`src/rtl/step_pulse_receiver_pkg.sv`:
```
// Shared definitions for the step/direction receive path: controller states,
// default motor constants and the saturating length-to-steps conversion.
package step_pulse_receiver_pkg;

    localparam int unsigned FCLK_DEFAULT           = 50_000_000;
    localparam int unsigned STEPS_PER_UNIT_DEFAULT = 126;
    localparam int unsigned STALL_CYCLES_DEFAULT   = 5_000_000;
    localparam int unsigned FILTER_CYCLES_DEFAULT  = 4;

    typedef enum logic [1:0] {
        ST_IDLE,
        ST_ARMED,
        ST_DONE,
        ST_STALL
    } rx_state_t;

    // Length in units times steps per unit, clamped to the 32-bit maximum so
    // a huge request can never wrap around to a small, reachable target.
    function automatic logic [31:0] target_steps_sat(input logic [31:0] len,
                                                     input logic [31:0] spu);
        logic [63:0] prod;
        prod = {32'd0, len} * {32'd0, spu};
        if (prod[63:32] != 32'd0) begin
            return 32'hFFFF_FFFF;
        end
        return prod[31:0];
    endfunction

endpackage

```
`src/rtl/step_pulse_receiver_if.sv`:
```
// Control/status bundle between the cutter control logic (master) and the
// step pulse receiver (slave), including the raw step/direction pins.
interface step_pulse_receiver_if;

    logic        step_in;
    logic        dir_in;
    logic        start;
    logic        abort;
    logic [31:0] target_len;
    logic        busy;
    logic        done;
    logic        stall;
    logic        overrun;
    logic [31:0] step_count;
    logic [31:0] units_fed;

    modport master (
        output step_in, dir_in, start, abort, target_len,
        input  busy, done, stall, overrun, step_count, units_fed
    );

    modport slave (
        input  step_in, dir_in, start, abort, target_len,
        output busy, done, stall, overrun, step_count, units_fed
    );

endinterface

```
`src/rtl/step_pulse_receiver_filter.sv`:
```
// Input conditioning for the step/direction pins: two-flop synchronizers,
// a consecutive-sample deglitcher on the step line and a registered
// rising-edge detector that yields one event per accepted step.
module step_input_filter #(
    parameter int unsigned FILTER_CYCLES = 4
) (
    input  logic clk,
    input  logic reset,
    input  logic step_in,
    input  logic dir_in,
    output logic step_event,
    output logic dir_sync
);

    localparam int unsigned CNT_W = $clog2(FILTER_CYCLES + 1);

    logic             step_meta;
    logic             step_sync;
    logic             dir_meta;
    logic [CNT_W-1:0] agree_cnt;
    logic             level;
    logic             level_d;

    // Bring both asynchronous pins into the clock domain through two flops.
    always_ff @(posedge clk) begin
        if (reset) begin
            step_meta <= 1'b0;
            step_sync <= 1'b0;
            dir_meta  <= 1'b0;
            dir_sync  <= 1'b0;
        end else begin
            step_meta <= step_in;
            step_sync <= step_meta;
            dir_meta  <= dir_in;
            dir_sync  <= dir_meta;
        end
    end

    // Accept a new step level only after FILTER_CYCLES differing samples in a row.
    always_ff @(posedge clk) begin
        if (reset) begin
            agree_cnt <= '0;
            level     <= 1'b0;
        end else if (step_sync != level) begin
            if (agree_cnt == CNT_W'(FILTER_CYCLES - 1)) begin
                level     <= step_sync;
                agree_cnt <= '0;
            end else begin
                agree_cnt <= agree_cnt + 1'b1;
            end
        end else begin
            agree_cnt <= '0;
        end
    end

    // Register a one-cycle event on each rising edge of the filtered level.
    always_ff @(posedge clk) begin
        if (reset) begin
            level_d    <= 1'b0;
            step_event <= 1'b0;
        end else begin
            level_d    <= level;
            step_event <= level & ~level_d;
        end
    end

endmodule

```
`src/rtl/step_pulse_receiver.sv`:
```
// Receive end of the stepper step/direction link: counts the steps actually
// delivered, tracks whole wire length units without a divider, and reports
// done, stall and overrun to the cutter control FSM.
module step_pulse_receiver
    import step_pulse_receiver_pkg::*;
#(
    parameter int unsigned FCLK           = FCLK_DEFAULT,
    parameter int unsigned STEPS_PER_UNIT = STEPS_PER_UNIT_DEFAULT,
    parameter int unsigned STALL_CYCLES   = STALL_CYCLES_DEFAULT,
    parameter int unsigned FILTER_CYCLES  = FILTER_CYCLES_DEFAULT
) (
    input logic                  clk,
    input logic                  reset,
    step_pulse_receiver_if.slave bus
);

    localparam int unsigned SUB_W = (STEPS_PER_UNIT > 1) ? $clog2(STEPS_PER_UNIT) : 1;

    if (FCLK == 0 || STEPS_PER_UNIT == 0 || STALL_CYCLES < 2 || FILTER_CYCLES == 0) begin : g_param_check
        $error("step_pulse_receiver: invalid parameter value");
    end

    rx_state_t        state;
    logic             busy;
    logic             done;
    logic             stall;
    logic             overrun;
    logic [31:0]      step_count;
    logic [31:0]      units_fed;
    logic [SUB_W-1:0] sub_cnt;
    logic [31:0]      target_steps;
    logic [31:0]      stall_timer;

    logic             step_event;
    logic             dir_sync;
    logic             counted;
    logic [31:0]      count_next;
    logic [31:0]      units_next;
    logic [SUB_W-1:0] sub_next;

    step_input_filter #(
        .FILTER_CYCLES (FILTER_CYCLES)
    ) u_filter (
        .clk        (clk),
        .reset      (reset),
        .step_in    (bus.step_in),
        .dir_in     (bus.dir_in),
        .step_event (step_event),
        .dir_sync   (dir_sync)
    );

    // Work out what the counters become if this cycle's step is counted;
    // reverse steps at zero are dropped so the count never underflows.
    always_comb begin
        counted    = step_event && (dir_sync || (step_count != 32'd0));
        count_next = step_count;
        units_next = units_fed;
        sub_next   = sub_cnt;
        if (dir_sync) begin
            count_next = step_count + 32'd1;
            if (sub_cnt == SUB_W'(STEPS_PER_UNIT - 1)) begin
                sub_next   = '0;
                units_next = units_fed + 32'd1;
            end else begin
                sub_next = sub_cnt + 1'b1;
            end
        end else begin
            count_next = step_count - 32'd1;
            if (sub_cnt == '0) begin
                sub_next   = SUB_W'(STEPS_PER_UNIT - 1);
                units_next = units_fed - 32'd1;
            end else begin
                sub_next = sub_cnt - 1'b1;
            end
        end
    end

    // Controller: abort beats start, start beats a same-cycle step, and a
    // counted step beats a same-cycle stall timeout.
    always_ff @(posedge clk) begin
        if (reset) begin
            state        <= ST_IDLE;
            busy         <= 1'b0;
            done         <= 1'b0;
            stall        <= 1'b0;
            overrun      <= 1'b0;
            step_count   <= 32'd0;
            units_fed    <= 32'd0;
            sub_cnt      <= '0;
            target_steps <= 32'd0;
            stall_timer  <= 32'd0;
        end else begin
            done <= 1'b0;
            if (bus.abort) begin
                state <= ST_IDLE;
                busy  <= 1'b0;
                stall <= 1'b0;
            end else if (bus.start && (state != ST_ARMED)) begin
                step_count   <= 32'd0;
                units_fed    <= 32'd0;
                sub_cnt      <= '0;
                overrun      <= 1'b0;
                stall        <= 1'b0;
                stall_timer  <= 32'd0;
                target_steps <= target_steps_sat(bus.target_len, 32'(STEPS_PER_UNIT));
                if (bus.target_len == 32'd0) begin
                    state <= ST_DONE;
                    done  <= 1'b1;
                    busy  <= 1'b0;
                end else begin
                    state <= ST_ARMED;
                    busy  <= 1'b1;
                end
            end else begin
                case (state)
                    ST_ARMED: begin
                        if (counted) begin
                            step_count  <= count_next;
                            units_fed   <= units_next;
                            sub_cnt     <= sub_next;
                            stall_timer <= 32'd0;
                            if (dir_sync && (count_next == target_steps)) begin
                                state <= ST_DONE;
                                done  <= 1'b1;
                                busy  <= 1'b0;
                            end
                        end else if (stall_timer == 32'(STALL_CYCLES - 1)) begin
                            state <= ST_STALL;
                            stall <= 1'b1;
                            busy  <= 1'b0;
                        end else begin
                            stall_timer <= stall_timer + 32'd1;
                        end
                    end
                    ST_DONE: begin
                        if (counted) begin
                            step_count <= count_next;
                            units_fed  <= units_next;
                            sub_cnt    <= sub_next;
                            overrun    <= 1'b1;
                        end
                    end
                    default: begin
                    end
                endcase
            end
        end
    end

    assign bus.busy       = busy;
    assign bus.done       = done;
    assign bus.stall      = stall;
    assign bus.overrun    = overrun;
    assign bus.step_count = step_count;
    assign bus.units_fed  = units_fed;

endmodule

```
`src/flat_wrapper.sv`:
```
// flat-port wrapper written by rule: the top's interface ports become plain ports
module step_pulse_receiver_flat import step_pulse_receiver_pkg::*;
#(
    parameter int unsigned FCLK           = FCLK_DEFAULT,
    parameter int unsigned STEPS_PER_UNIT = STEPS_PER_UNIT_DEFAULT,
    parameter int unsigned STALL_CYCLES   = STALL_CYCLES_DEFAULT,
    parameter int unsigned FILTER_CYCLES  = FILTER_CYCLES_DEFAULT
)
  (clk, reset, bus_step_in, bus_dir_in, bus_start, bus_abort, bus_target_len, bus_busy, bus_done, bus_stall, bus_overrun, bus_step_count, bus_units_fed);
  step_pulse_receiver_if bus_i ();
  input logic clk;
  input logic reset;
  input wire logic [$bits(bus_i.step_in)-1:0] bus_step_in;
  input wire logic [$bits(bus_i.dir_in)-1:0] bus_dir_in;
  input wire logic [$bits(bus_i.start)-1:0] bus_start;
  input wire logic [$bits(bus_i.abort)-1:0] bus_abort;
  input wire logic [$bits(bus_i.target_len)-1:0] bus_target_len;
  output wire logic [$bits(bus_i.busy)-1:0] bus_busy;
  output wire logic [$bits(bus_i.done)-1:0] bus_done;
  output wire logic [$bits(bus_i.stall)-1:0] bus_stall;
  output wire logic [$bits(bus_i.overrun)-1:0] bus_overrun;
  output wire logic [$bits(bus_i.step_count)-1:0] bus_step_count;
  output wire logic [$bits(bus_i.units_fed)-1:0] bus_units_fed;
  assign bus_i.step_in = bus_step_in;
  assign bus_i.dir_in = bus_dir_in;
  assign bus_i.start = bus_start;
  assign bus_i.abort = bus_abort;
  assign bus_i.target_len = bus_target_len;
  assign bus_busy = bus_i.busy;
  assign bus_done = bus_i.done;
  assign bus_stall = bus_i.stall;
  assign bus_overrun = bus_i.overrun;
  assign bus_step_count = bus_i.step_count;
  assign bus_units_fed = bus_i.units_fed;
  step_pulse_receiver #(.FCLK(FCLK), .STEPS_PER_UNIT(STEPS_PER_UNIT), .STALL_CYCLES(STALL_CYCLES), .FILTER_CYCLES(FILTER_CYCLES)) u_core (.clk(clk), .reset(reset), .bus(bus_i));
endmodule
```
`config.mk`:
```
export PLATFORM = ihp-sg13g2
export DESIGN_NAME = step_pulse_receiver_flat
export DESIGN_NICKNAME = d
export VERILOG_FILES = /design/src/rtl/step_pulse_receiver_pkg.sv /design/src/rtl/step_pulse_receiver_if.sv /design/src/rtl/step_pulse_receiver_filter.sv /design/src/rtl/step_pulse_receiver.sv /design/src/flat_wrapper.sv
export SDC_FILE = /design/constraint.sdc
export NUM_CORES = 1
export LEC_CHECK = 0
export BUFFER_PORTS_ARGS = -buffer_cell sg13g2_buf_4
export CAP_MARGIN = 20
export CORE_MARGIN = 18
export CORE_UTILIZATION = 50
export CTS_CLUSTER_SIZE = 8
export DETAILED_ROUTE_END_ITERATION = 8
export GPL_ROUTABILITY_DRIVEN = 0
export PLACE_DENSITY = 0.67
export SLEW_MARGIN = 40
export SYNTH_ARGS = -nofsm -noshare
export SYNTH_HDL_FRONTEND = slang
export SYNTH_SLANG_ARGS = --single-unit
```
`constraint.sdc`:
```
create_clock -name clk -period 3.9 [get_ports clk]
set_input_delay 0.78 -clock clk [delete_from_list [all_inputs] [get_ports clk]]
set_output_delay 0.78 -clock clk [all_outputs]
set_load 0.05 [all_outputs]
```
==> results of run 1 <==
[metal layers]
metal | routed length [um] | vias up | part of all wire, %
Metal1 | - | 8919 | -
Metal2 | 34500 | 7876 | 54
Metal3 | 26200 | 570 | 41
Metal5 | 23 | - | 0.036
Metal4 | 3470 | 4 | 5.4
[worst max-delay path, delay by kind of cell]
kind	cells	cell delay (ps)
buffers and inverters	4	530
XOR/XNOR	2	420
AND/OR/NAND/NOR	5	790
multiplexers	1	140
AO/OA/AOI/OAI	8	1100
[area by class of cell]
cell class / count / area, um^2
Clock buffer: 49 / 1500
Tie cell: 151 / 1100
Sequential cell: 151 / 7400
Fill cell: 3590 / 27100
Multi-Input combinational cell: 1925 / 20100
Timing Repair Buffer: 332 / 3220
Clock inverter: 9 / 49.0
Inverter: 119 / 648
[flip-flops by register name (all words and copies together), names as in the netlist]
register	count
u_core.target_steps	32
u_core.u_filter.step_meta	1
u_core.u_filter.agree_cnt	3
u_core.bus.stall	1
u_core.u_filter.dir_meta	1
u_core.bus.busy	1
u_core.u_filter.dir_sync	1
u_core.state	2
u_core.u_filter.level	1
u_core.bus.step_count	32
u_core.bus.done	1
u_core.stall_timer	32
u_core.bus.units_fed	32
u_core.u_filter.step_sync	1
u_core.u_filter.level_d	1
u_core.sub_cnt	7
u_core.u_filter.step_event	1
u_core.bus.overrun	1
[cell usage in the layout, fill, tap and decap left out, types with 22 or more instances in the layout]
cell / count
a21oi_1: 188
or3_1: 22
dfrbpq_1: 151
a221oi_1: 64
nor2b_1: 50
xor2_1: 78
a21o_1: 77
tiehi: 151
nor2_1: 268
inv_1: 128
buf_1: 218
nor3_1: 94
a22oi_1: 74
xnor2_1: 231
nand3_1: 70
nand2_1: 160
or2_1: 33
buf_8: 35
mux2_1: 25
and2_1: 58
nand2b_1: 47
nand4_1: 42
nor4_1: 39
buf_4: 105
nand3b_1: 28
o21ai_1: 214
[synth_stat cells (all sizes together), types with 58 or more instances]
cell    instances  area, um^2
and2           58         526
a221oi         64         929
dfrbpq        151        7400
a21oi         193        1780
a22oi          74         803
nor2          272        1990
xnor2         231        3350
inv           119         648
buf           318        2970
nand3          70         635
nand2         162        1180
a21o           77         978
o21ai         214        1940
xor2           78        1130
nor3           97         902
[cells by family after synthesis]
kind of cell	count (synthesis)	synth area share [%]
mux	27	1.70
other cells	1	0.0234
compound gates	622	20.7
buf+inv	437	11.6
flops	151	23.8
xor+xnor	309	14.4
simple gates	967	27.7
[worst max-delay path by stage]
stage               slack [ps]               start                      end
finish                     400  bus_target_len[15]   u_core.target_steps[4]
global route               140  bus_target_len[25]   u_core.target_steps[2]
CTS                        440  bus_target_len[15]   u_core.target_steps[4]
detailed placement          40  bus_target_len[15]   u_core.target_steps[4]
global placement           130  bus_target_len[24]   u_core.target_steps[2]
floorplan                  370  bus_target_len[11]  u_core.target_steps[11]
[power groups by stage]
stage                     Clock, mW  Combinational [mW]  Sequential, mW
after global placement            0                2.67            2.28
after CTS                      1.80                2.74            2.26
after detailed placement          0                2.72            2.28
after global routing           1.88                3.05            2.27
final                          1.78                2.75            2.26
after floorplan                   0                2.20            2.31
==> metrics.yaml, run 1 <==
pwr:
  max-vdd-ir-drop_uv: 5270
  p_clk_share_pct: 26.2
  p_comb_share_pct: 40.6
  switchingPower_mw: 2.27
  seqPwrFrac_pct: 33.3
  power_mw: 6.79
  leakage_nw: 1840
  p_int_mw: 4.52
  p_per_area_nw_per_um2: 200
  sw_frac_of_total_pct: 33.4
grt:
  grt_most_used_layer: "Metal2"
  grtUsagemetal2_pct: 26.8
  overflow: 0
  antenna_found_initial: 0
  grt_start_max_net_pins: 17
  grt_pass1_wl_mm: 103
  gr-usage-metal3_pct: 14.9
  grtUsageTotal_pct: 10.2
  grt_pass1_vias: 16728
  use_metal4_pct: 0.487
critical_path:
  worstPathArrival_ps: 3740
  r2r-start: "u_core.u_filter.dir_sync"
  required_ps: 4140
  end_kind: "flip-flop"
  slowest_delay_ps: 250
  worstPathCellList: "buf_4, buf_1, nor2_1, a21oi_1, xor2_1, a21oi_1, xnor2_1, nand3_1, a21oi_1, and4_1, a21oi_1, o21ai_1, a22oi_1, o21ai_1, mux2_1, nand3b_1, nor4_2, buf_8, buf_1, a221oi_1"
  ff2ff_path_depth: 16
  slowest_stage: "xor2_1"
  critPathMaxFanout: 8
  r2r-end: "u_core.state[1]"
  crit_top_cell: "a21oi_1"
  reg2reg_slack_ps: 760
  worstSetupPathType: "input pin to flip-flop"
  critPathLaunchType: "input pin"
routing:
  drc: 0
  wl_per_cell_um: 23.5
  firstDrtPassIters: 5
  vias: 17369
  antenna_left: 0
  drt-initial-drc-count: 1269
  via_per_inst: 6.35
  routed_wl_mm: 64.2
synthesis:
  netlist_area_um2: 31100
  synth-seq-cells: 151
  syn_inst: 2514
  synth-seq-area-share_pct: 23.8
  ys_types: 40
  synth.avg_cell_area_um2: 12.4
  synth_ff_type: "dfrbpq_1"
  yosys_warnings: 1
min_path:
  min_from: "u_core.u_filter.level_d"
  hold_depth: 1
  hp-class: "flip-flop to flip-flop"
  hold_end: "u_core.u_filter.step_event"
run_status:
  run_status: "finished, violations left"
  violations: "max-fanout violations"
cts:
  cts_resized: 0
  postCtsSetupRepairBufs: 0
  cts.clk_slew.worst_paths_ps: 30
  cts_hold_buf: 0
  tritoncts: "built"
  htree_levels: 5
  cts_buffers: 49
  clock-root-buffer: "buf_8"
  ctsLongestPathBuffers: 3
  clock-sinks: 151
  clk_latency_ps: 380
final_layout:
  fin_util_pct: 55.6
  fin_nets: 2767
  antenna_cells: 0
  final_layout_size_suffix_gt1_share_pct: 6.76
  final_area_um2: 34000
  syn2layout_area_growth_pct: 9.29
  final_cells: 2736
floorplan:
  coreArea_um2: 61100
  start_util_pct: 50.9
  io_pins: 106
  taps: 0
  dieArea_um2: 81400
  die_w_um: 285
  die_h_um: 285
  rows: 65
sta:
  fin_crit_ps: 3500
  setup-tns-final_ps: 0
  period_share_pct: 89.8
  rsz0062_at_grt: "no"
  fin_worst_skew_ps: 5.85
  max_slew_margin_pct: 80.2
  hold_viol: 0
  drv_fanout: 1
  fmax_mhz: 285
  worst_pin_slew_ps: 497
  timing.final.ws_setup_ps: 397
  whs_ps: 228
  setup_viol: 0
  slew_viol_final: 0
placement:
  io_buffers: 105
  placed_cell_area_um2: 32400
  post-place-ws_ps: 36.8
  hpwlAfterDp_mm: 51.8
  dp.cells: 2678
job:
  drv_cap: 0
(Power assumes the default switching activity.)
==> run 2, diff against run 1 <==
- ABC_AREA: unset -> 1
- PLACE_DENSITY: 0.67 -> 0.68
==> metrics.yaml, run 2 <==
pwr:
  switchingPower_mw: 2.39
  sw_frac_of_total_pct: 34.6
  p_comb_share_pct: 42.1
  leakage_nw: 1700
  p_clk_share_pct: 25.7
  seqPwrFrac_pct: 32.2
  p_per_area_nw_per_um2: 216
  max-vdd-ir-drop_uv: 11000
  p_int_mw: 4.52
sta:
  setup_viol: 0
  period_share_pct: 84.8
  setup-tns-final_ps: 0
  drv_fanout: 1
  fin_worst_skew_ps: 19.1
  worst_pin_slew_ps: 456
  fmax_mhz: 302
  timing.final.ws_setup_ps: 593
  rsz0062_at_grt: "no"
  max_slew_margin_pct: 81.8
  slew_viol_final: 0
  hold_viol: 0
  fin_crit_ps: 3310
synthesis:
  synth_top_cells_by_count: "nand2_1 (485), inv_1 (287), nor2_1 (259), xnor2_1 (231), a21oi_1 (182)"
  synth-seq-area-share_pct: 25.6
  syn_inst: 2495
  netlist_area_um2: 28900
  yosys_warnings: 1
  synth.avg_cell_area_um2: 11.6
  yosys.area.top_type: "dfrbpq_1"
  synth_ff_type: "dfrbpq_1"
  synth.most_common_cell: "nand2_1"
  synth_top_cell_area_share_pct: 25.6
  netlist_top_cells_area: "dfrbpq_1 (26%), nand2_1 (12%), xnor2_1 (12%)"
  synth-seq-cells: 151
  ys_types: 36
final_layout:
  antenna_cells: 0
  area.sequential_um2: 7400
  nFillCells: 3409
  mostFrequentLayoutCell: "nand2_1"
  final_layout_size_suffix_gt1_share_pct: 12.8
  mostFrequentLayoutCells: "nand2_1 (485), inv_1 (296), nor2_1 (259), xnor2_1 (231), a21oi_1 (182)"
  fin_nets: 2779
  syn2layout_area_growth_pct: 10.9
  multi_input_area_um2: 18000
  fin_util_pct: 56.1
cts:
  cts_resized: 0
  cts_buffers: 49
  htree_levels: 5
  clk_latency_ps: 390
  postCtsSetupRepairBufs: 0
  cts_hold_buf: 0
  ctsLongestPathBuffers: 3
  cts.clk_slew.worst_paths_ps: 30
  clock-sinks: 151
  clock-root-buffer: "buf_8"
  tritoncts: "built"
routing:
  wl_per_cell_um: 19.4
  vias: 15027
  via_per_inst: 5.47
  routed_wl_mm: 53.3
  drt-initial-drc-count: 671
  firstDrtPassIters: 5
  drc: 0
  antenna_left: 0
grt:
  grt_pass1_vias: 15210
  antenna_found_initial: 0
  grt_start_max_net_pins: 17
  grtUsageTotal_pct: 9.26
  grt_pass1_wl_mm: 88.3
  overflow: 0
min_path:
  hp-class: "flip-flop to flip-flop"
critical_path:
  critPathMaxFanout: 8
  crit_top_cell: "nand2_2"
  worstSetupPathType: "input pin to flip-flop"
  slowest_delay_ps: 310
  worstPathArrival_ps: 3580
  required_ps: 4170
  end_kind: "flip-flop"
  slowest_stage: "nand3_1"
  critPathLaunchType: "input pin"
placement:
  post-place-ws_ps: 188
  io_buffers: 105
  hpwlAfterDp_mm: 44.6
run_status:
  violations: "max-fanout violations"
  run_status: "finished, violations left"
floorplan:
  rows: 63
  io_pins: 106
  dieArea_um2: 76400
  taps: 0
  coreArea_um2: 57200
  die_w_um: 276
  start_util_pct: 50.6
  die_h_um: 276
job:
  drv_cap: 0
## run 2: kinds of logic after synthesis
group                  count (synthesis)  share of synthesized area (%)
flip-flops                           151                           25.6
AND/OR/NAND/NOR                     1236                           36.1
AO/OA/AOI/OAI                        351                           11.6
XOR/XNOR                             287                           14.4
buffers and inverters                469                           12.2
other                                  1                         0.0251
## run 2: critical path: cells and delay by family
family / cells / cell delay (ps)
simple gates: 16 / 1240
buf+inv: 3 / 330
xor+xnor: 5 / 850
compound gates: 3 / 400
## run 2: worst paths after layout
kind / slack [ps] / cells after the start / startpoint / endpoint
setup reg to reg: 700 / 18 / u_core.u_filter.dir_sync / u_core.state[0]
hold reg to reg: 240 / 1 / u_core.u_filter.level_d / u_core.u_filter.step_event
setup / recovery: 590 / 27 / bus_target_len[4] / u_core.target_steps[10]
hold / removal: 240 / 1 / u_core.u_filter.level_d / u_core.u_filter.step_event
## run 2: cell type report
class / count / area share (%)
Timing Repair Buffer: 189 / 6.74
Sequential cell: 151 / 23.1
Clock buffer: 49 / 4.69
Multi-Input combinational cell: 1874 / 56.1
Inverter: 325 / 5.85
Tie cell: 151 / 3.42
Clock inverter: 9 / 0.153
## run 2: power by group through the flow
stage	combinational, mW	clock, mW	sequential, mW
global route	3.28	1.88	2.23
CTS	2.91	1.80	2.23
floorplan	2.45	0	2.27
global placement	2.85	0	2.24
detailed placement	2.90	0	2.25
finish	2.91	1.77	2.23
## run 2: stage by stage
stage | power, mW | std cells | cell area (um^2) | hold WS [ps]
2_1_floorplan | 4.72 | 2645 | 30000 | 222
3_3_place_gp | 5.10 | 2690 | 30500 | 230
3_5_place_dp | 5.15 | 2690 | 30500 | 234
4_1_cts | 6.94 | 2748 | 32100 | 249
5_1_grt | 7.40 | 2748 | 32100 | 244
6_report | 6.91 | 2748 | 32100 | 238
## run 2: per-layer routing
layer	vias to the layer above	wire length (um)	track usage, %
Metal5	-	19	0
Metal4	4	1510	0.0393
Metal3	263	23700	15.1
Metal2	6497	28100	22.7
Metal1	8263	-	-
